<file path="config.mk">
export PLATFORM = ihp-sg13g2
export DESIGN_NAME = kamus_l1d_bridge
export DESIGN_NICKNAME = d
export VERILOG_FILES = /design/src/rtl/kamus_pkg.sv /design/src/rtl/kamus_sync_fifo.sv /design/src/rtl/kamus_l1d_bridge.sv
export SDC_FILE = /design/constraint.sdc
export NUM_CORES = 1
export LEC_CHECK = 0
export BUFFER_PORTS_ARGS = -buffer_cell sg13g2_buf_2
export CAP_MARGIN = 20
export CORE_AREA = 35 35 257 260
export CTS_CLUSTER_SIZE = 4
export DETAILED_ROUTE_END_ITERATION = 16
export DIE_AREA = 0 0 292 295
export MAX_ROUTING_LAYER = Metal4
export PLACE_DENSITY = 0.74
export SKIP_CTS_REPAIR_TIMING = 1
export SYNTH_ARGS = -nofsm -noshare
export SYNTH_HDL_FRONTEND = slang
export SYNTH_SLANG_ARGS = --single-unit
export TNS_END_PERCENT = 30
</file>
<file path="constraint.sdc">
create_clock -name clk_i -period 3.4 [get_ports clk_i]
set_input_delay 0.17 -clock clk_i [delete_from_list [all_inputs] [get_ports clk_i]]
set_output_delay 0.17 -clock clk_i [all_outputs]
set_load 0.005 [all_outputs]
</file>
<file path="src/rtl/kamus_pkg.sv">
// Shared types and helpers for the kamus l1d bridge: access sizes, store-buffer
// entry layout, and byte-enable / lane-replication rules.
package kamus_pkg;

   localparam int unsigned KAMUS_AW = 32;
   localparam int unsigned KAMUS_DW = 32;

   typedef enum logic [1:0] {
      SZ_B = 2'd0,
      SZ_H = 2'd1,
      SZ_W = 2'd2
   } l1d_size_e;

   typedef struct packed {
      logic [KAMUS_AW-1:0] addr;
      logic [3:0]          be;
      logic [KAMUS_DW-1:0] wdata;
   } sb_entry_t;

   // Size code 3 falls through to the word case everywhere below.
   function automatic logic [3:0] calc_be(input logic [1:0] size, input logic [1:0] offset);
      logic [3:0] be;
      case (size)
         SZ_B:    be = 4'b0001 << offset;
         SZ_H:    be = 4'b0011 << {offset[1], 1'b0};
         default: be = 4'b1111;
      endcase
      return be;
   endfunction

   function automatic logic [KAMUS_DW-1:0] calc_wdata(input logic [1:0]          size,
                                                      input logic [KAMUS_DW-1:0] data);
      logic [KAMUS_DW-1:0] wdata;
      case (size)
         SZ_B:    wdata = {4{data[7:0]}};
         SZ_H:    wdata = {2{data[15:0]}};
         default: wdata = data;
      endcase
      return wdata;
   endfunction

   function automatic logic is_misaligned(input logic [1:0] size, input logic [1:0] offset);
      logic mis;
      case (size)
         SZ_B:    mis = 1'b0;
         SZ_H:    mis = offset[0];
         default: mis = (offset != 2'b00);
      endcase
      return mis;
   endfunction

endpackage

</file>
<file path="src/rtl/kamus_sync_fifo.sv">
// Small synchronous in-order FIFO with registered occupancy. DEPTH must be a
// power of two so the pointers wrap naturally.
module kamus_sync_fifo #(
   parameter int unsigned DEPTH   = 4,
   parameter type         entry_t = logic [31:0]
) (
   input  logic                   clk_i,
   input  logic                   rst_i,
   input  logic                   push_i,
   input  entry_t                 push_data_i,
   input  logic                   pop_i,
   output entry_t                 head_o,
   output logic                   full_o,
   output logic                   empty_o,
   output logic [$clog2(DEPTH):0] count_o
);

   localparam int unsigned PW = $clog2(DEPTH);

   entry_t         mem_q [DEPTH];
   logic [PW-1:0]  wr_ptr_q;
   logic [PW-1:0]  rd_ptr_q;
   logic [PW:0]    count_q;
   logic           do_push;
   logic           do_pop;

   // Full/empty come from the registered count, so a same-cycle pop never frees a slot.
   always_comb begin
      full_o  = (count_q == (PW+1)'(DEPTH));
      empty_o = (count_q == '0);
      do_push = push_i && !full_o;
      do_pop  = pop_i && !empty_o;
      head_o  = mem_q[rd_ptr_q];
      count_o = count_q;
   end

   // Entry storage; contents need no reset because count gates every read.
   always_ff @(posedge clk_i) begin
      if (do_push) begin
         mem_q[wr_ptr_q] <= push_data_i;
      end
   end

   // Pointer and occupancy bookkeeping.
   always_ff @(posedge clk_i) begin
      if (rst_i) begin
         wr_ptr_q <= '0;
         rd_ptr_q <= '0;
         count_q  <= '0;
      end else begin
         if (do_push) wr_ptr_q <= wr_ptr_q + 1'b1;
         if (do_pop)  rd_ptr_q <= rd_ptr_q + 1'b1;
         case ({do_push, do_pop})
            2'b10:   count_q <= count_q + 1'b1;
            2'b01:   count_q <= count_q - 1'b1;
            default: count_q <= count_q;
         endcase
      end
   end

endmodule

</file>
<file path="src/rtl/kamus_l1d_bridge.sv">
// Data-side bridge from the kamus core l1d port to L1 data memory. Stores are
// posted into an in-order buffer and drained in the background; loads wait for
// the buffer to empty and then run as a single outstanding read.
module kamus_l1d_bridge
   import kamus_pkg::*;
#(
   parameter int unsigned DEPTH = 4,
   parameter int unsigned AW    = 32,
   parameter int unsigned DW    = 32
) (
   input  logic                   clk_i,
   input  logic                   rst_i,
   input  logic                   l1d_req_i,
   input  logic                   l1d_we_i,
   input  logic [1:0]             l1d_size_i,
   input  logic [AW-1:0]          l1d_addr_i,
   input  logic [DW-1:0]          l1d_wr_data_i,
   output logic                   l1d_gnt_o,
   output logic                   l1d_rvalid_o,
   output logic [DW-1:0]          l1d_rd_data_o,
   output logic                   l1d_err_o,
   output logic                   mem_req_o,
   output logic                   mem_we_o,
   output logic [AW-1:0]          mem_addr_o,
   output logic [3:0]             mem_be_o,
   output logic [DW-1:0]          mem_wdata_o,
   input  logic                   mem_gnt_i,
   input  logic                   mem_rvalid_i,
   input  logic [DW-1:0]          mem_rdata_i,
   output logic                   sb_empty_o,
   output logic [$clog2(DEPTH):0] sb_count_o
);

   typedef enum logic [0:0] {StIdle, StRdWait} state_e;

   state_e        state_q;
   logic          rvalid_q;
   logic [DW-1:0] rd_data_q;

   logic          misaligned;
   logic [AW-1:0] word_addr;
   logic          sb_push, sb_pop, sb_full, sb_empty;
   logic          rd_issue;
   sb_entry_t     push_entry, sb_head;

   assign misaligned = is_misaligned(l1d_size_i, l1d_addr_i[1:0]);
   assign word_addr  = {l1d_addr_i[AW-1:2], 2'b00};
   assign push_entry = '{addr:  KAMUS_AW'(word_addr),
                         be:    calc_be(l1d_size_i, l1d_addr_i[1:0]),
                         wdata: calc_wdata(l1d_size_i, l1d_wr_data_i)};

   kamus_sync_fifo #(
      .DEPTH   (DEPTH),
      .entry_t (sb_entry_t)
   ) u_sb (
      .clk_i       (clk_i),
      .rst_i       (rst_i),
      .push_i      (sb_push),
      .push_data_i (push_entry),
      .pop_i       (sb_pop),
      .head_o      (sb_head),
      .full_o      (sb_full),
      .empty_o     (sb_empty),
      .count_o     (sb_count_o)
   );

   assign sb_empty_o = sb_empty;

   // Grant, error, drain and read-issue muxing; nothing is offered while in reset or RdWait.
   always_comb begin
      l1d_gnt_o   = 1'b0;
      l1d_err_o   = 1'b0;
      mem_req_o   = 1'b0;
      mem_we_o    = 1'b0;
      mem_addr_o  = '0;
      mem_be_o    = '0;
      mem_wdata_o = '0;
      sb_push     = 1'b0;
      sb_pop      = 1'b0;
      rd_issue    = 1'b0;
      if (!rst_i && state_q == StIdle) begin
         if (!sb_empty) begin
            mem_req_o   = 1'b1;
            mem_we_o    = 1'b1;
            mem_addr_o  = AW'(sb_head.addr);
            mem_be_o    = sb_head.be;
            mem_wdata_o = sb_head.wdata;
            sb_pop      = mem_gnt_i;
         end
         if (l1d_req_i) begin
            if (misaligned) begin
               l1d_gnt_o = 1'b1;
               l1d_err_o = 1'b1;
            end else if (l1d_we_i) begin
               l1d_gnt_o = !sb_full;
               sb_push   = !sb_full;
            end else if (sb_empty) begin
               // Loads only go out once every earlier store has drained.
               mem_req_o  = 1'b1;
               mem_we_o   = 1'b0;
               mem_addr_o = word_addr;
               mem_be_o   = 4'b1111;
               l1d_gnt_o  = mem_gnt_i;
               rd_issue   = mem_gnt_i;
            end
         end
      end
   end

   // Read FSM with registered load-response outputs.
   always_ff @(posedge clk_i) begin
      if (rst_i) begin
         state_q   <= StIdle;
         rvalid_q  <= 1'b0;
         rd_data_q <= '0;
      end else begin
         rvalid_q <= 1'b0;
         case (state_q)
            StIdle: begin
               if (rd_issue) state_q <= StRdWait;
            end
            StRdWait: begin
               if (mem_rvalid_i) begin
                  rd_data_q <= mem_rdata_i;
                  rvalid_q  <= 1'b1;
                  state_q   <= StIdle;
               end
            end
            default: state_q <= StIdle;
         endcase
      end
   end

   assign l1d_rvalid_o  = rvalid_q;
   assign l1d_rd_data_o = rd_data_q;

endmodule
</file>
==> flow_metrics.env, run 1 <==
export IMPL_synth_most_common_cell="dfrbpq_1"
export IMPL_final_seq_area_mm2=0.01504
export IMPL_wl_metal3_um=23400
export IMPL_path_cells="nor2_2 > and4_1 > buf_1 > and3_1 > buf_1 > buf_1 > a22oi_1 > inv_1 > buf_2"
export IMPL_viasPerCell=5.740
export IMPL_start_util_pct=53.99
export IMPL_hold_violations=0
export IMPL_routed_top_layer="Metal4"
export IMPL_dr_wl_metal4_um=1629
export IMPL_setup_violations_final=0
export IMPL_clkTransAtPathRegs_ns=0.02
export IMPL_fillers=1933
export IMPL_ys_top_cells_by_count="dfrbpq_1, nand2_1, mux2_1"
export IMPL_fin_crit_sh_pct=66.02
export IMPL_syn_area_per_cell_um2=22.28
export IMPL_cts_buffer_depth=3
export IMPL_fin_skew_ns=0.006241
export IMPL_synth_top_area_share_pct=57.30
export IMPL_grt_pass1_vias=11010
export IMPL_routabilityCongestion=0.6563
export IMPL_drv_fanout=1
export IMPL_first_iter_violations=635
export IMPL_grt_total_usage_pct=11.36
export IMPL_worst_slew_pin_slew_ns=0.4440
export IMPL_status="finished with violations"
export IMPL_rows=58
export IMPL_drc=0
export IMPL_critPathSlowestCell="and3_1"
export IMPL_synthToLayoutAreaGrowth_pct=35.01
export IMPL_ys_warn_count=1
export IMPL_htreeDepth=4
export IMPL_multiInputGateArea_mm2=0.009682
export IMPL_port_buffers=210
export IMPL_hold_path_class="in2reg"
export IMPL_postRouteAntennaNets=0
export IMPL_p_total_mw=12.05
export IMPL_cts_inserted_buffers=94
export IMPL_slew_violations=0
export IMPL_synth_cell_types=30
export IMPL_crit_start="state_q$_SDFF_PP0_"
export IMPL_hold_depth=3
export IMPL_synth_largest_area_cell="dfrbpq_1"
export IMPL_critPathRequiredTime_ns=3.23
export IMPL_netlist_area_mm2=0.02625
export IMPL_worst_path_max_fanout=8
export IMPL_grt_max_degree=17
export IMPL_timing_rr_start="state_q$_SDFF_PP0_"
export IMPL_postSynthCellCount=1178
export IMPL_yosys_top_cells_area="dfrbpq_1, mux2_1, mux4_1"
export IMPL_fp_dieW_um=292
export IMPL_rsz0062_at_grt="false"
export IMPL_grt_pass1_wl_um=81710
export IMPL_cp_common_cell="buf_1"
export IMPL_root_buffer="buf_8"
export IMPL_dr_pass1_iters=5
export IMPL_instances_no_fill=1878
export IMPL_p_comb_share_pct=8.7
export IMPL_insertion_delay_ns=0.39
export IMPL_switchingPower_mw=2.023
export IMPL_cts_sinks=307
export IMPL_cap_viol_max_count=0
export IMPL_dieArea_mm2=0.08614
export IMPL_start_kind="register"
export IMPL_critPathArrivalTime_ns=2.07
export IMPL_vdd_ir_drop_max_uv=7671
export IMPL_pin_count=213
export IMPL_slowest_delay_ns=0.26
export IMPL_antenna_found_initial=0
export IMPL_drive_gt1_share_pct=16.51
export IMPL_placed_cells=1713
export IMPL_via_count=10780
export IMPL_min_period_ns=2.245
export IMPL_crit_type="reg2out"
export IMPL_tapCellCount=0
export IMPL_p_int_mw=10.03
export IMPL_hp_start="mem_gnt_i"
export IMPL_yosys_register_bits=307
export IMPL_clkPwrFrac_pct=46.0
export IMPL_fin_nets=1980
export IMPL_reg2reg_depth=7
export IMPL_power_static_leakage_nw=1142
export IMPL_ys_flop_type="dfrbpq_1"
export IMPL_wl_per_cell_um=30.05
export IMPL_violations="max-fanout violations"
export IMPL_max_slew_margin_pct=82.29
export IMPL_antenna_cells=0
export IMPL_switching_share_pct=16.79
export IMPL_seqPwrFrac_pct=45.3
export IMPL_gr_total_overflow=0
export IMPL_clock_fmax_mhz=445.5
export IMPL_tns_ns=0
export IMPL_core_mm2=0.04862
export IMPL_routed_wl_um=56430
export IMPL_seq_area_frac_synth_pct=57.30
export IMPL_hpwl_um=42140
export IMPL_endpoint_kind="primary output"
export IMPL_fp_dieH_um=295
export IMPL_wl_metal2_um=31400
export IMPL_cts_tree="done"
export IMPL_powerDensity_mw_per_mm2=340.2
power groups by stage:
stage          Clock, mW  Sequential (mW)  Combinational [mW]
3_5_place_dp           0             5.49               0.989
6_report            5.54             5.46                1.05
4_1_cts             5.57             5.46                1.00
2_1_floorplan          0             5.44               0.697
3_3_place_gp           0             5.48               0.977
5_1_grt             5.74             5.49                1.13
critical path: cells and delay by family (launching register included):
family / cells / cell delay, ns
AOI/OAI and AO/OA: 1 / 0.12
DFF: 1 / 0.21
and+or+nand+nor: 3 / 0.61
buffers and inverters: 5 / 0.73
cell type report:
cell class | count | share of cell area (%)
Sequential cell | 307 | 42.44
Multi-Input combinational cell | 727 | 27.32
Clock buffer | 97 | 12.35
Timing Repair Buffer | 399 | 10.96
Tie cell | 309 | 6.328
Inverter | 38 | 0.5837
Clock inverter | 1 | 0.01536
cells by family (layout without fill, tap and decap cells):
family,count (synthesis),after routing,share of synthesized area [%]
AOI/OAI and AO/OA,226,226,8.139
xor gates and xnor gates,5,5,0.2765
buffers and inverters,142,535,5.765
DFF,307,307,57.30
muxes,219,219,20.16
other,2,309,0.05530
and+or+nand+nor,277,277,8.309
metal layers:
| metal | track usage (%) | vias up |
|---|---|---|
| Metal3 | 12.47 | 230 |
| Metal5 | - | - |
| Metal1 | - | 5543 |
| Metal4 | 0.09918 | 0 |
| Metal2 | 21.22 | 5006 |
path summary, 6_finish.rpt:
path                            endpoint  slack [ns]
max                       mem_addr_o[31]        1.16
min                   state_q$_SDFF_PP0_        0.03
max reg2reg   u_sb.mem_q[0][0]$_DFFE_PP_        1.61
min reg2reg  u_sb.mem_q[0][32]$_DFFE_PP_        0.28
placed cells by master (no fill, tap or decap), types with 3 or more instances in the layout:
cell type        n
dfrbpq_1       307
tiehi          307
buf_2          210
nand2_1        188
mux2_1         153
buf_1          122
o21ai_1        114
buf_16          96
a21oi_1         73
dlygate4sd3_1   67
mux4_1          66
inv_1           39
and2_1          35
a22oi_1         31
nor2b_1         16
nor2_1          12
nand2b_1         9
a21o_1           7
nand4_1          5
or2_1            3
nand3_1          3
xnor2_1          3
stage by stage:
| step | instance area, um^2 | utilization, % | setup slack [ns] | hold WS [ns] |
|---|---|---|---|---|
| floorplan | 28480 | - | 2.189 | 0.2621 |
| global placement | 29960 | 61.62 | 1.484 | 0.2701 |
| detailed placement | 29960 | 61.62 | 1.441 | 0.2769 |
| CTS | 34340 | 70.64 | 1.143 | -0.08359 |
| global route | 35440 | 72.89 | 0.9833 | 0.01008 |
| finish | 35440 | 72.89 | 1.155 | 0.03196 |
sequential cells by signal, indices dropped and copies added (netlist names), named ones only:
name / flops
l1d_rd_data_o: 32
l1d_rvalid_o: 1
u_sb.count_o: 3
u_sb.mem_q: 264
state_q: 1
u_sb.wr_ptr_q: 2
u_sb.rd_ptr_q: 2
(Power assumes the default switching activity.)
==> run 2: changes to the inputs <==
clock period = 2.25 ns   (was 3.4 ns; I/O delays follow)
==> run 2 against run 1 <==
  * The flow still finishes with violations (max-fanout violations)
  * Utilization is 0.65 points higher
  * Via count increased by 0.83%
  * Highest routed layer unchanged
  * Global-route usage about the same
  * Hold slack gained 0.011 ns
  * Register-to-register slack got worse by 1.3 ns
  * Critical endpoint is now mem_addr_o[15]
==> flow_metrics.env, run 2 (synthesized netlist as in run 1, its figures left out) <==
export IMPL_fin_skew_ns=0.005695
export IMPL_clkTransAtPathRegs_ns=0.02
export IMPL_drc=0
export IMPL_dr_pass1_iters=4
export IMPL_crit_type="reg2out"
export IMPL_slowest_delay_ns=0.36
export IMPL_tns_ns=0
export IMPL_hp_start="l1d_wr_data_i[19]"
export IMPL_r2r_end="state_q$_SDFF_PP0_"
export IMPL_hold_path_class="in2reg"
export IMPL_largest_register="u_sb.mem_q"
export IMPL_routed_wl_um=57330
export IMPL_fp_dieH_um=295
export IMPL_synthToLayoutAreaGrowth_pct=36.22
export IMPL_wl_metal2_um=31330
export IMPL_p_int_mw=15.18
export IMPL_routabilityCongestion=0.6550
export IMPL_max_slew_margin_pct=82.29
export IMPL_hold_end="u_sb.mem_q[0][19]$_DFFE_PP_"
export IMPL_port_buffers=210
export IMPL_grt_pass1_wl_um=81890
export IMPL_cts_inserted_buffers=94
export IMPL_switchingPower_mw=3.073
export IMPL_critPathRequiredTime_ns=2.14
export IMPL_vdd_ir_drop_max_uv=10230
export IMPL_slew_violations=0
export IMPL_worst_path_max_fanout=8
export IMPL_dr_wl_metal4_um=2304
export IMPL_dp_slack_ns=0.4596
export IMPL_p_comb_share_pct=8.8
export IMPL_clkPwrFrac_pct=46.0
export IMPL_powerDensity_mw_per_mm2=510.4
export IMPL_routed_top_layer="Metal4"
export IMPL_via_count=10870
export IMPL_endpoint_kind="primary output"
export IMPL_fillers=1921
export IMPL_power_static_leakage_nw=1129
export IMPL_timing_rr_start="state_q$_SDFF_PP0_"
export IMPL_postRouteAntennaNets=0
export IMPL_worst_slew_pin_slew_ns=0.4441
export IMPL_drv_fanout=1
export IMPL_rsz0062_at_grt="false"
export IMPL_start_kind="register"
export IMPL_crit_buf_inv=5
export IMPL_gr_total_overflow=0
export IMPL_antenna_found_initial=0
export IMPL_status="finished with violations"
export IMPL_fp_dieW_um=292
export IMPL_cap_viol_max_count=0
export IMPL_path_delay_family="simple AND/OR/NAND/NOR gates"
export IMPL_hold_violations=0
export IMPL_critPathSlowestCell="and3_1"
export IMPL_wl_metal3_um=23700
export IMPL_dieArea_mm2=0.08614
export IMPL_fin_crit_sh_pct=92.02
export IMPL_core_mm2=0.04862
export IMPL_root_buffer="buf_8"
export IMPL_cts_buffer_depth=3
export IMPL_tapCellCount=0
export IMPL_grt_max_degree=17
export IMPL_hpwl_um=42420
export IMPL_largest_register_ffs=264
export IMPL_first_iter_violations=552
export IMPL_reg2reg_depth=8
export IMPL_setup_violations_final=0
export IMPL_hold_worst_slack_ns=0.04304
export IMPL_violations="max-fanout violations"
export IMPL_antenna_cells=0
export IMPL_grt_total_usage_pct=11.39
export IMPL_path_cells="nor2_2 > and4_1 > buf_1 > and3_1 > buf_2 > buf_1 > a22oi_1 > inv_1 > buf_2"
export IMPL_pin_count=213
export IMPL_cts_sinks=307
export IMPL_htreeDepth=4
export IMPL_rows=58
export IMPL_layout_common_cells="dfrbpq_1, tiehi, buf_2"
export IMPL_switching_share_pct=16.84
export IMPL_design_area_mm2=0.03576
export IMPL_r2r_slack_ns=0.36
export IMPL_insertion_delay_ns=0.39
export IMPL_cts_tree="done"
export IMPL_clock_fmax_mhz=483.0
export IMPL_drive_gt1_share_pct=17.81
export IMPL_fin_nets=2000
export IMPL_start_util_pct=53.99
export IMPL_viasPerCell=5.726
export IMPL_critPathArrivalTime_ns=1.96
export IMPL_grt_pass1_vias=11060
export IMPL_placed_cell_area_mm2=0.03015
export IMPL_wl_per_cell_um=30.21
export IMPL_setup_ws_ns=0.1796
export IMPL_min_period_ns=2.070
export IMPL_hold_depth=3
export IMPL_seqPwrFrac_pct=45.2
export IMPL_cp_depth=9
run 2: cell count changes in the layout (fill, tap and decap cells not counted):
cell           change
dlygate4sd3_1      +8
buf_4              +9
buf_2             +19
buf_1             -16
run 2: layout make-up:
type	count	area [um^2]	share of cell area, %
clock buffer	97	4378	12.24
clock inverter	1	5.443	0.01522
inverter	38	206.8	0.5785
multi-input combinational	727	9682	27.08
sequential	307	15040	42.06
tie	309	2243	6.272
timing repair buffer	419	4202	11.75
run 2: layer usage:
layer,up-vias,track usage (%)
Metal5,-,-
Metal4,0,0.1587
Metal3,276,12.57
Metal2,5005,21.13
Metal1,5587,-
run 2: tightest hold or removal path: cells and delay by family:
family	cells	cell delay, ns
buffers and inverters	1	0.05
AO/OA/AOI/OAI	2	0.21
run 2: worst max-delay path by stage:
stage,from,endpoint,slack (ns)
after detailed placement,l1d_addr_i[1],u_sb.mem_q[3][39]$_DFFE_PP_,0.46
after global routing,state_q$_SDFF_PP0_,mem_addr_o[15],0.04
after global placement,l1d_addr_i[1],u_sb.mem_q[3][24]$_DFFE_PP_,0.56
final,state_q$_SDFF_PP0_,mem_addr_o[15],0.18
after CTS,state_q$_SDFF_PP0_,mem_addr_o[24],0.20
after floorplan,register,mem_addr_o[26],1.10
run 2: power groups by stage:
| stage | sequential [mW] | combinational [mW] | clock (mW) |
|---|---|---|---|
| global placement | 8.28 | 1.49 | 0 |
| global route | 8.28 | 1.75 | 8.68 |
| floorplan | 8.22 | 1.05 | 0 |
| finish | 8.25 | 1.61 | 8.39 |
| CTS | 8.25 | 1.52 | 8.44 |
| detailed placement | 8.30 | 1.51 | 0 |
run 2: through the flow:
stage / std cells / total power, mW / util (%)
floorplan: 1485 / 9.275 / -
global placement: 1725 / 9.767 / 62.01
detailed placement: 1725 / 9.804 / 62.01
CTS: 1823 / 18.21 / 71.03
global route: 1898 / 18.71 / 73.54
finish: 1898 / 18.25 / 73.54
